<file path="src/rtl/dmem_arbiter.sv">
// dmem_arbiter: shares one single-port data memory between the core LSU
// port (core_*) and a debug/loader port (ext_*).
//
// Ports
//   clk, reset (async, active low)
//   core_req/we/addr/wdata/mask  -> core_gnt, core_stall, core_rvalid, core_rdata
//   ext_req/we/addr/wdata/mask   -> ext_gnt, ext_rvalid, ext_rdata
//   mem_cs/rd_en/wr_en/addr/wdata/mask -> memory; mem_rdata valid one cycle after mem_rd_en
//
// Writes complete in the grant cycle. Reads take the grant cycle plus one
// response cycle (CORE_RD/EXT_RD), during which no new grant is issued.
// Core has priority by default.
//
// Optional feature macro: DMEM_ARB_FAIRNESS_EN. When defined, a saturating
// starvation counter forces an ext win after STARVE_LIMIT lost arbitrations.
module dmem_arbiter #(
  parameter int unsigned STARVE_LIMIT = 4
) (
  input  logic        clk,
  input  logic        reset,
  input  logic        core_req,
  input  logic        core_we,
  input  logic [31:0] core_addr,
  input  logic [31:0] core_wdata,
  input  logic [3:0]  core_mask,
  output logic        core_gnt,
  output logic        core_stall,
  output logic        core_rvalid,
  output logic [31:0] core_rdata,
  input  logic        ext_req,
  input  logic        ext_we,
  input  logic [31:0] ext_addr,
  input  logic [31:0] ext_wdata,
  input  logic [3:0]  ext_mask,
  output logic        ext_gnt,
  output logic        ext_rvalid,
  output logic [31:0] ext_rdata,
  output logic        mem_cs,
  output logic        mem_rd_en,
  output logic        mem_wr_en,
  output logic [31:0] mem_addr,
  output logic [31:0] mem_wdata,
  output logic [3:0]  mem_mask,
  input  logic [31:0] mem_rdata
);

  if (STARVE_LIMIT < 1 || STARVE_LIMIT > 15) begin : g_bad_limit
    $error("dmem_arbiter: STARVE_LIMIT must be 1..15");
  end

  typedef enum logic [1:0] {
    IDLE    = 2'd0,
    CORE_RD = 2'd1,
    EXT_RD  = 2'd2
  } state_e;

  state_e      state_q, state_d;
  logic [31:0] core_rdata_q, core_rdata_d;
  logic [31:0] ext_rdata_q, ext_rdata_d;
  logic        core_win, ext_win, force_ext;

  // Grants are combinational from IDLE; gating with reset keeps every grant
  // low while reset is held.
  assign core_win = reset && (state_q == IDLE) && core_req && !(ext_req && force_ext);
  assign ext_win  = reset && (state_q == IDLE) && ext_req && !core_win;

`ifdef DMEM_ARB_FAIRNESS_EN
  logic [3:0] starve_q, starve_d;

  assign force_ext = (starve_q >= 4'(STARVE_LIMIT));

  always_comb begin
    starve_d = starve_q;
    if (state_q == IDLE) begin
      if (ext_win)
        starve_d = '0;
      else if (ext_req && (starve_q != 4'hF))
        starve_d = starve_q + 4'd1;
    end
  end

  always_ff @(posedge clk or negedge reset) begin
    if (!reset) starve_q <= '0;
    else        starve_q <= starve_d;
  end
`else
  assign force_ext = 1'b0;
`endif

  always_comb begin
    state_d      = state_q;
    core_rdata_d = core_rdata_q;
    ext_rdata_d  = ext_rdata_q;
    core_gnt     = 1'b0;
    ext_gnt      = 1'b0;
    mem_cs       = 1'b0;
    mem_rd_en    = 1'b0;
    mem_wr_en    = 1'b0;
    mem_addr     = '0;
    mem_wdata    = '0;
    mem_mask     = '0;
    unique case (state_q)
      IDLE: begin
        if (core_win) begin
          core_gnt  = 1'b1;
          mem_cs    = 1'b1;
          mem_wr_en = core_we;
          mem_rd_en = !core_we;
          mem_addr  = core_addr;
          mem_wdata = core_wdata;
          mem_mask  = core_mask;
          if (!core_we) state_d = CORE_RD;
        end else if (ext_win) begin
          ext_gnt   = 1'b1;
          mem_cs    = 1'b1;
          mem_wr_en = ext_we;
          mem_rd_en = !ext_we;
          mem_addr  = ext_addr;
          mem_wdata = ext_wdata;
          mem_mask  = ext_mask;
          if (!ext_we) state_d = EXT_RD;
        end
      end
      CORE_RD: begin
        core_rdata_d = mem_rdata;
        state_d      = IDLE;
      end
      EXT_RD: begin
        ext_rdata_d = mem_rdata;
        state_d     = IDLE;
      end
      default: state_d = IDLE;
    endcase
  end

  // The response cycle forwards mem_rdata directly so rvalid lands one cycle
  // after the grant; the captured copy holds the value afterwards.
  assign core_rvalid = (state_q == CORE_RD);
  assign ext_rvalid  = (state_q == EXT_RD);
  assign core_rdata  = core_rvalid ? mem_rdata : core_rdata_q;
  assign ext_rdata   = ext_rvalid  ? mem_rdata : ext_rdata_q;
  assign core_stall  = core_req && !(core_gnt && core_we) && !core_rvalid;

  always_ff @(posedge clk or negedge reset) begin
    if (!reset) begin
      state_q      <= IDLE;
      core_rdata_q <= '0;
      ext_rdata_q  <= '0;
    end else begin
      state_q      <= state_d;
      core_rdata_q <= core_rdata_d;
      ext_rdata_q  <= ext_rdata_d;
    end
  end

endmodule

</file>
<file path="config.mk">
export PLATFORM = asap7
export DESIGN_NAME = dmem_arbiter
export DESIGN_NICKNAME = d
export VERILOG_FILES = /design/src/rtl/dmem_arbiter.sv
export SDC_FILE = /design/constraint.sdc
export NUM_CORES = 1
export LEC_CHECK = 0
export ABC_CLOCK_PERIOD_IN_PS = 300
export BUFFER_PORTS_ARGS = -buffer_cell BUFx2_ASAP7_75t_R
export CAP_MARGIN = 10
export CORE_MARGIN = 1
export CORE_UTILIZATION = 43
export CORNER = TC
export CTS_CLUSTER_SIZE = 10
export DETAILED_ROUTE_END_ITERATION = 10
export GPL_TIMING_DRIVEN = 0
export PLACE_DENSITY = 0.82
export SLEW_MARGIN = 25
export SYNTH_ARGS = -nofsm -noshare
export SYNTH_HDL_FRONTEND = slang
export SYNTH_SLANG_ARGS = --single-unit
</file>
<file path="constraint.sdc">
# times in ps, capacitances in fF
create_clock -name clk -period 300 [get_ports clk]
set_input_delay 30 -clock clk [delete_from_list [all_inputs] [get_ports clk]]
set_output_delay 30 -clock clk [all_outputs]
set_load 1 [all_outputs]
</file>
Yosys cells after proc, flatten, opt, wreduce, memory -nomap -nowiden
Index checks and enable logic that the tools add are counted.
{"block": "op_classes", "eq_ne": 5, "n_reduce_logical": 14, "n_mux": 29}
{"op": "2-to-1 mux 32 bit", "n": 8}
{"op": "2-to-1 mux 1 bit", "n": 13}
{"op": "2-to-1 mux 4 bit", "n": 3}
{"op": "2-to-1 mux 2 bit", "n": 5}
{"op": "logical AND 1 bit", "n": 7}
{"op": "!= test 3 x 2 -> 1 bit, second input constant", "n": 2}
{"op": "zero test 1 bit", "n": 5}
{"op": "!= test 3 bit, second input constant", "n": 1}
{"op": "AND reduction 3 bit", "n": 1}
{"op": "equality test 2 x 1 -> 1 bit, second input constant", "n": 1}
{"op": "equality test 2 bit, second input constant", "n": 1}
{"op": "zero test 2 bit", "n": 1}
{"block": "word_totals", "register_bits": 66, "in_bits": 174, "word_cells": 51}

Depth between registers and ports, before layout
Gate-level depths: netlist of run 1.
{"block": "logic_depth", "ltp_word": 9, "depth_mapped": 7}

Least setup slack after synthesis of run 1
No wires, ideal clock.
{"block": "synth_timing", "path_type": "register to output", "startpoint": "register state_q[1]", "endpoint": "output port mem_addr[0]", "slack_ps": 47.8, "path_stages_with_launch": 8, "t_arrival_ps": 222.2, "t_required_ps": 270.0, "path_buffers": 4, "path_cell_list": "DFFASRHQNx1 BUFx6f AND3x1 BUFx6f AND3x1 BUFx6f BUFx6f AO32x1"}
{"block": "synth_via", "elab_chain_cells": 8, "elab_cells_between_ends": 9, "classes_between": "mux (3); reduce/logical (6)"}
{"item": "start: declaration", "line_no": "57", "text": "state_e state_q, state_d;"}
{"item": "start signal: assignment", "line_no": "150", "text": "state_q <= state_d;"}
{"item": "zero test 2 bit (*)", "line_no": "64, 65, 102"}
{"item": "logical AND 1 bit", "line_no": "64, 65"}
{"item": "logical AND 1 bit", "line_no": "64", "text": "assign core_win = reset && (state_q == IDLE) && core_req && !(ext_req && force_ext);"}
{"item": "zero test 1 bit", "line_no": "65", "text": "assign ext_win = reset && (state_q == IDLE) && ext_req && !core_win;"}
{"item": "logical AND 1 bit", "line_no": "65"}
{"item": "2-to-1 mux 32 bit", "line_no": "113", "text": "end else if (ext_win) begin"}
{"item": "2-to-1 mux 32 bit", "line_no": "104", "text": "if (core_win) begin"}
{"item": "2-to-1 mux 32 bit (*)", "line_no": "102", "text": "unique case (state_q)"}
{"item": "end: declaration", "line_no": "41", "text": "output logic [31:0] mem_addr,"}
Mark *: on every way between the ends. The rest lies on a longest branch, timed or not.

Worst setup path after layout of run 1
{"block": "layout_timing", "startpoint": "register state_q[0]", "endpoint": "output port core_rdata[1]"}
{"block": "layout_via", "elab_chain_cells": 2}
{"item": "equality test 2 x 1 -> 1 bit", "line_no": "138", "text": "assign core_rvalid = (state_q == CORE_RD);"}
{"item": "2-to-1 mux 32 bit"}
{"item": "end: declaration", "line_no": "29", "text": "output logic [31:0] core_rdata,"}
No other way between the ends.

==> impl_metrics.sql, run 1 <==
INSERT INTO impl_metrics (metric_group, metric, value, unit) VALUES
('logic_synthesis', 'ys_warn_count', '1', ''),
('worst_setup_path', 'worst_setup_path_start_kind', 'flip-flop', ''),
('place', 'placed_cell_area', '81.3', 'sq um'),
('worst_setup_path', 'startpoint_of_the_worst_setup_timing_path', 'state_q[0]$_DFFE_PN0P_', ''),
('timing', 'timing.final.hold_violations', '0', ''),
('floorplan', 'core_region_area', '120', 'sq um'),
('floorplan', 'floorplan.die.width', '13.1', 'microns'),
('place', 'dpl.hpwl', '1660', 'microns'),
('detailed_routing', 'drt_iter0_markers', '143', ''),
('timing', 'finalSetupViolCount', '128', ''),
('global_route', 'gr-usage-all-layers', '14.2', '%'),
('timing', 'final_min_period_over_clock_period', '105', '%'),
('pwr', 'irDropWorstVdd', '0.00797', 'V'),
('timing', 'achievable-frequency', '3190', 'MHz'),
('clock_tree', 'tritoncts', 'built', ''),
('logic_synthesis', 'synth_flop_cell', 'DFFASRHQNx1_ASAP7_75t_R', ''),
('finish', 'areaGrowthSynthToFinish', '66.7', '%'),
('logic_synthesis', 'syn-cell-area', '53.3', 'sq um'),
('worst_setup_path', 'endpoint_kind', 'output pin', ''),
('global_route', 'globalRoute.totalOverflow', '0', ''),
('finish', 'post_route_cells_drive_above_1_share', '58.4', '%'),
('place', 'pre_cts_ws', '-64.7', 'ps'),
('finish', 'fill_cells', '611', ''),
('logic_synthesis', 'post_synth_inst_count', '387', ''),
('detailed_routing', 'route.detailed.drc', '0', ''),
('detailed_routing', 'first_pass_iters', '4', ''),
('worst_setup_path', 'timing.critical_path.mode_cell', 'BUFx12f_ASAP7_75t_R', ''),
('clock_tree', 'insertion_delay', '62', 'ps'),
('place', 'global_placer_s_final_weighted_congestion', '0.690', ''),
('clock_tree', 'clk_pin_slew_worst_setup_hold_paths', '23', 'ps'),
('worst_setup_path', 'timing.critical_path.slowest_cell_delay', '64', 'ps'),
('logic_synthesis', 'ys_top_cells_by_count', '69 x AO32x1_ASAP7_75t_R, 69 x INVx1_ASAP7_75t_R, 66 x DFFASRHQNx1_ASAP7_75t_R', ''),
('floorplan', 'design.portCount', '314', ''),
('floorplan', 'floorplan.initialDensity', '44.6', '%'),
('worst_setup_path', 'r2r_start', 'state_q[1]$_DFFE_PN0P_', ''),
('logic_synthesis', 'synth.ff_latch_count', '66', ''),
('logic_synthesis', 'synth.avg_cell_area', '0.138', 'sq um'),
('finish', 'post_layout_nonfiller_instances', '886', ''),
('detailed_routing', 'wire_per_inst', '2.34', 'microns'),
('logic_synthesis', 'sequential_cell_area_fraction_in_the_yosys_report', '46.9', '%'),
('logic_synthesis', 'count_of_unique_library_cells_instantiated_by_yosys', '14', ''),
('finish', 'insertedDiodeCount', '0', ''),
('global_route', 'first_global_vias', '5901', ''),
('worst_setup_path', 'critPathMaxFanout', '5', ''),
('pwr', 'finalPower', '851', 'uW'),
('worst_setup_path', 'worst-endpoint-arrival', '284', 'ps'),
('timing', 'grt_setup_unrepaired', 'yes', ''),
('pwr', 'power_per_cell_area', '9560', 'nW/um^2'),
('clock_tree', 'clk_root_buffer_cell', 'BUFx4_ASAP7_75t_R', ''),
('timing', 'timing.final.max_slew_violations', '0', ''),
('timing', 'skew', '3.38', 'ps'),
('worst_setup_path', 'critical-path-slowest-cell', 'DFFASRHQNx1_ASAP7_75t_R', ''),
('clock_tree', 'numCtsBuffers', '9', ''),
('clock_tree', 'clock_sinks', '66', ''),
('outcome', 'violations_in_the_final_reports', 'negative setup slack', ''),
('clock_tree', 'clock_path_buffers', '2', ''),
('worst_setup_path', 'timing_worst_setup_path_type', 'reg -> out', ''),
('place', 'placed_cells', '844', ''),
('logic_synthesis', 'synthArstFlopShare', '100', '%'),
('detailed_routing', 'route.antenna.remaining_nets', '0', ''),
('place', 'numPortBuffers', '312', ''),
('finish', 'finalInstanceArea', '88.9', 'sq um'),
('detailed_routing', 'vias_per_cell', '6.88', ''),
('pwr', 'power_leakage', '0.0801', 'uW'),
('outcome', 'outcome', 'finished with violations', ''),
('timing', 'post-route-min-period', '314', 'ps'),
('timing', 'slew_headroom', '82.3', '%'),
('finish', 'num-nets-final', '975', ''),
('detailed_routing', 'routed_wl', '2080', 'microns'),
('timing', 'finalWorstSetupSlack', '-13.8', 'ps'),
('detailed_routing', 'vias_after_detailed_routing', '6095', '');
power by group:
group	leakage, uW	switching [uW]	internal (uW)
combinational	0.0661	149	199
clock	0.00173	100	66.8
sequential	0.0123	18.0	317
total	0.0801	268	583
state kept, by name, indices dropped and copies added, names as in the netlist:
register	flops
ext_rdata_q	32
core_rdata_q	32
state_q	2
layout by cell type (no fill, tap or decap):
cell type                netlist  final
INVx5_ASAP7_75t_R              0      2
AND3x1_ASAP7_75t_R             3      1
BUFx12f_ASAP7_75t_R            1      8
OA21x2_ASAP7_75t_R            64     64
DFFASRHQNx1_ASAP7_75t_R       66     66
AND3x4_ASAP7_75t_R             0      1
BUFx3_ASAP7_75t_R              0     58
AND2x2_ASAP7_75t_R             4      2
BUFx4f_ASAP7_75t_R             0      1
TIEHIx1_ASAP7_75t_R            1     66
AO21x1_ASAP7_75t_R             1      1
BUFx16f_ASAP7_75t_R            0      1
BUFx2_ASAP7_75t_R             33    283
OR3x1_ASAP7_75t_R             64     64
AND2x4_ASAP7_75t_R             0      3
AOI211x1_ASAP7_75t_R           1      1
BUFx6f_ASAP7_75t_R            10     28
OR2x2_ASAP7_75t_R              1      1
INVx1_ASAP7_75t_R             69     67
INVx3_ASAP7_75t_R              0      3
AO32x1_ASAP7_75t_R            69     69
INVx4_ASAP7_75t_R              0      3
AND3x2_ASAP7_75t_R             0      1
BUFx4_ASAP7_75t_R              0     12
what timing repair did:
item | in CTS | in global routing
hold endpoints to repair | 14 | 7
cloned | 12 | 0
setup buffers | 8 | 0
pin swaps | 16 | 23
hold buffers | 6 | 1
gates resized for setup | 142 | 1
setup endpoints to repair | 135 | 139
cell families (layout without fill, tap and decap cells):
| family | Yosys count | count (layout) | synth area share, % |
|---|---|---|---|
| compound gates | 135 | 135 | 27.8 |
| simple gates | 72 | 73 | 11.8 |
| flops | 66 | 66 | 46.9 |
| buf+inv | 113 | 466 | 13.4 |
| other cells | 1 | 66 | 0.0820 |
worst paths after layout:
| path | slack [ps] | to | cells after the start |
|---|---|---|---|
| worst max-delay path | -14 | core_rdata[1] | 7 |
| worst min-delay path | 6 | core_rdata_q[4]$_DFF_PN0_ | 3 |
| worst max register to register | 90 | ext_rdata_q[12]$_DFF_PN0_ | 5 |
| worst min register to register | 70 | core_rdata_q[3]$_DFF_PN0_ | 2 |
| max in group asynchronous | 232 | core_rdata_q[25]$_DFF_PN0_ | 4 |
| min in group clk | 8 | ext_rdata_q[23]$_DFF_PN0_ | 3 |
worst max-delay path, delay by kind of cell, from the launching register on:
| family | cells | cell delay (ps) |
|---|---|---|
| simple gates | 1 | 28 |
| compound gates | 1 | 20 |
| buf+inv | 5 | 107 |
| flops | 1 | 64 |
cell type report:
type                    count  area [sq um]  share of cell area [%]
multi-input cells         208          21.5                    24.2
clock inverters             6         0.510                   0.574
flip-flops and latches     66          25.0                    28.1
inverters                  69          3.11                    3.49
plain buffers              41          5.39                    6.07
repair buffers            340          27.2                    30.5
well taps                  80          2.33                    2.62
clock buffers              10         0.991                    1.11
tie cells                  66          2.89                    3.25
stage by stage:
step           setup TNS, ps  utilization, %
5_1_grt                -2444            74.4
3_5_place_dp           -4077            68.0
6_report                -941            74.4
3_3_place_gp           -7485            68.0
2_1_floorplan              0               -
4_1_cts                -3460            74.2
routing by layer:
layer / vias to the layer above / wire, microns / GRT usage [%]
M3: 672 / 956 / 27.0
M2: 3066 / 558 / 25.5
M4: 203 / 387 / 10.5
M6: 0 / 0 / 0
M7: - / 0 / 0
M5: 0 / 174 / 7.57
M1: 2154 / - / -
No activity file was read; power rests on OpenSTA's default activity.
==> run 2: changes to the inputs <==
--- a/config.mk
+++ b/config.mk
@@ -5,16 +5,17 @@
 export SDC_FILE = /design/constraint.sdc
 export NUM_CORES = 1
 export LEC_CHECK = 0
-export ABC_CLOCK_PERIOD_IN_PS = 300
+export ABC_CLOCK_PERIOD_IN_PS = 280
 export BUFFER_PORTS_ARGS = -buffer_cell BUFx2_ASAP7_75t_R
 export CAP_MARGIN = 10
 export CORE_MARGIN = 1
-export CORE_UTILIZATION = 43
+export CORE_UTILIZATION = 39
 export CORNER = TC
+export CTS_BUF_LIST = BUFx8_ASAP7_75t_R
 export CTS_CLUSTER_SIZE = 10
 export DETAILED_ROUTE_END_ITERATION = 10
 export GPL_TIMING_DRIVEN = 0
-export PLACE_DENSITY = 0.82
+export PLACE_DENSITY = 0.79
 export SLEW_MARGIN = 25
 export SYNTH_ARGS = -nofsm -noshare
 export SYNTH_HDL_FRONTEND = slang
==> constraint.sdc (replaced) <==
# times in ps, capacitances in fF
create_clock -name clk -period 280 [get_ports clk]
set_input_delay 28 -clock clk [delete_from_list [all_inputs] [get_ports clk]]
set_output_delay 28 -clock clk [all_outputs]
set_load 1 [all_outputs]
==> impl_metrics.sql, run 2 (synthesized netlist as in run 1, its figures left out) <==
INSERT INTO impl_metrics (metric_group, metric, value, unit) VALUES
('outcome', 'outcome', 'finished with violations', ''),
('outcome', 'violations_in_the_final_reports', 'negative setup slack', ''),
('run', 'max-cap-violations', '0', ''),
('timing', 'final_min_period_over_clock_period', '112', '%'),
('global_route', 'pin_count_of_the_biggest_net_entering_global_routing', '39', ''),
('timing', 'grt_setup_unrepaired', 'yes', ''),
('worst_setup_path', 'worst_setup_path_start_kind', 'flip-flop', ''),
('detailed_routing', 'route.antenna.remaining_nets', '0', ''),
('timing', 'achievable-frequency', '3190', 'MHz'),
('floorplan', 'placement_rows', '43', ''),
('timing', 'skew', '2.56', 'ps'),
('timing', 'finalWorstSetupSlack', '-33.1', 'ps'),
('place', 'placed_cell_area', '81.5', 'sq um'),
('pwr', 'irDropWorstVdd', '0.00454', 'V'),
('worst_setup_path', 'worst-endpoint-arrival', '285', 'ps'),
('floorplan', 'core_region_area', '135', 'sq um'),
('global_route', 'globalRoute.totalOverflow', '0', ''),
('finish', 'final_core_util', '72.6', '%'),
('floorplan', 'floorplan.initialDensity', '39.4', '%'),
('finish', 'num-nets-final', '1030', ''),
('global_route', 'wire_length_of_the_first_global_routing_pass', '3230', 'microns'),
('clock_tree', 'clock_sinks', '66', ''),
('finish', 'areaGrowthSynthToFinish', '84.3', '%'),
('detailed_routing', 'wl_m3', '1080', 'microns'),
('floorplan', 'design.portCount', '314', ''),
('finish', 'final_cell_mix', '192 x BUFx2_ASAP7_75t_R, 181 x BUFx3_ASAP7_75t_R, 69 x AO32x1_ASAP7_75t_R, 68 x INVx1_ASAP7_75t_R', ''),
('clock_tree', 'insertion_delay', '52', 'ps'),
('timing', 'timing.final.hold_violations', '0', ''),
('finish', 'post_route_cells_drive_above_1_share', '61.0', '%'),
('finish', 'reg_top3', 'core_rdata_q x32, ext_rdata_q x32, state_q x2', ''),
('timing', 'slew_headroom', '43.6', '%'),
('pwr', 'finalPower', '1060', 'uW'),
('detailed_routing', 'm4RoutedLength', '350', 'microns'),
('pwr', 'power_leakage', '0.0993', 'uW'),
('detailed_routing', 'vias_after_detailed_routing', '6477', ''),
('detailed_routing', 'first_pass_iters', '3', ''),
('place', 'dpl.hpwl', '1580', 'microns'),
('place', 'numPortBuffers', '312', ''),
('floorplan', 'floorplan.die.width', '13.7', 'microns'),
('floorplan', 'die_area', '188', 'sq um'),
('global_route', 'first_global_vias', '6155', ''),
('timing', 'finalSetupViolCount', '137', ''),
('worst_setup_path', 'worstRegToRegCells', '9', ''),
('worst_setup_path', 'worstReg2RegEnd', 'core_rdata_q[6]$_DFF_PN0_', ''),
('detailed_routing', 'detail_route.wirelength.m2', '637', 'microns'),
('place', 'pre_cts_ws', '-75.6', 'ps'),
('timing', 'timing.final.max_slew_violations', '0', ''),
('global_route', 'gr-usage-all-layers', '13.4', '%'),
('worst_setup_path', 'timing.critical_path.required', '252', 'ps'),
('hold_path', 'holdCritPathClass', 'in -> async', ''),
('clock_tree', 'clk_root_buffer_cell', 'BUFx8_ASAP7_75t_R', ''),
('finish', 'insertedDiodeCount', '0', ''),
('worst_setup_path', 'rrSetupSlack', '19', 'ps'),
('clock_tree', 'clk_pin_slew_worst_setup_hold_paths', '15', 'ps'),
('detailed_routing', 'routed_wl', '2210', 'microns'),
('clock_tree', 'clock_path_buffers', '2', ''),
('clock_tree', 'tritoncts', 'built', ''),
('timing', 'post-route-min-period', '313', 'ps'),
('finish', 'fill_cells', '600', ''),
('timing', 'worst_pin_slew', '180', 'ps'),
('place', 'global_placer_s_final_weighted_congestion', '0.696', ''),
('clock_tree', 'numCtsBuffers', '9', ''),
('worst_setup_path', 'crit_path_cell_chain', 'BUFx6f > AND3x4 > AND3x4 > BUFx12f > BUFx12f > AO32x1 > BUFx3', ''),
('worst_setup_path', 'timing_worst_setup_path_type', 'reg -> out', ''),
('pwr', 'power_per_cell_area', '10800', 'nW/um^2'),
('floorplan', 'die_height', '13.7', 'microns'),
('finish', 'mostFrequentLayoutCell', 'BUFx2_ASAP7_75t_R', ''),
('worst_setup_path', 'r2r_start', 'state_q[0]$_DFFE_PN0P_', ''),
('worst_setup_path', 'endpoint_kind', 'output pin', ''),
('detailed_routing', 'vias_per_cell', '6.84', ''),
('worst_setup_path', 'critical-path-slowest-cell', 'DFFASRHQNx1_ASAP7_75t_R', ''),
('worst_setup_path', 'critPathMaxFanout', '6', ''),
('detailed_routing', 'wire_per_inst', '2.33', 'microns'),
('detailed_routing', 'route.detailed.drc', '0', ''),
('finish', 'finalInstanceArea', '98.3', 'sq um'),
('worst_setup_path', 'timing.critical_path.slowest_cell_delay', '60', 'ps'),
('clock_tree', 'cts_max_level', '3', ''),
('detailed_routing', 'drt_iter0_markers', '171', '');
-- run 2: cell types whose count changed in the layout (fill, tap and decap cells not counted), moves of 2 or more --
cell,change
BUFx4_ASAP7_75t_R,-12
INVx3_ASAP7_75t_R,-2
INVx4_ASAP7_75t_R,-3
BUFx4f_ASAP7_75t_R,+3
BUFx12f_ASAP7_75t_R,+10
BUFx6f_ASAP7_75t_R,+13
BUFx8_ASAP7_75t_R,+10
INVx2_ASAP7_75t_R,+3
BUFx3_ASAP7_75t_R,+123
BUFx2_ASAP7_75t_R,-91
-- run 2: worst max path at each step --
stage	from	to	slack, ps	cells after the start
floorplan	state_q[1]$_DFFE_PN0P_	mem_addr[0]	30	7
global placement	reset	mem_addr[16]	-126	8
detailed placement	reset	mem_addr[24]	-76	8
CTS	state_q[1]$_DFFE_PN0P_	mem_wdata[5]	-45	8
global route	state_q[0]$_DFFE_PN0P_	mem_addr[16]	-42	6
finish	state_q[1]$_DFFE_PN0P_	mem_addr[24]	-33	7
-- run 2: layer usage --
metal / track usage [%] / part of all wire (%) / vias up
M3: 27.6 / 49 / 745
M6: 0 / 0 / 0
M2: 24.9 / 29 / 3290
M5: 6.04 / 6.2 / 0
M7: 0 / 0 / -
M1: - / - / 2264
M4: 7.55 / 16 / 178
-- run 2: cell type report --
type                       count  area, sq um  share of cell area (%)
buffer                        42         6.18                    6.29
multi-input combinational    208         21.6                    21.9
inverter                      69         3.18                    3.23
clock inverter                 6        0.394                   0.400
timing repair buffer         394         34.8                    35.4
sequential                    66         25.0                    25.4
clock buffer                  10         1.75                    1.78
tap                           86         2.51                    2.55
tie                           66         2.89                    2.94
-- run 2: power breakdown --
part	leakage (uW)	switching [uW]	internal, uW	total, uW
Combinational	0.0843	180	288	468
Sequential	0.0123	19.6	342	362
Clock	0.00277	105	128	233
-- run 2: stage by stage --
stage	hold WS [ps]	cells	setup TNS, ps
final	1.56	947	-3750
after global routing	0.642	947	-5060
after CTS	0.868	924	-4560
after detailed placement	60.1	850	-5131
after global placement	59.5	850	-8905
after floorplan	6.84	452	0
-- run 2: what timing repair did --
action	in CTS	in global routing
hold buffers	4	0
pin swaps	48	29
gates resized for setup	223	71
setup buffers	38	18
endpoints found under the hold margin	4	0
gates cloned	16	8
endpoints found under the setup margin	135	140
-- run 2: worst max-delay path, delay by kind of cell, from the launching register on --
family                 cells  cell delay (ps)
and+or+nand+nor            2               54
buffers and inverters      4               84
DFF                        1               60
AOI/OAI and AO/OA          1               31
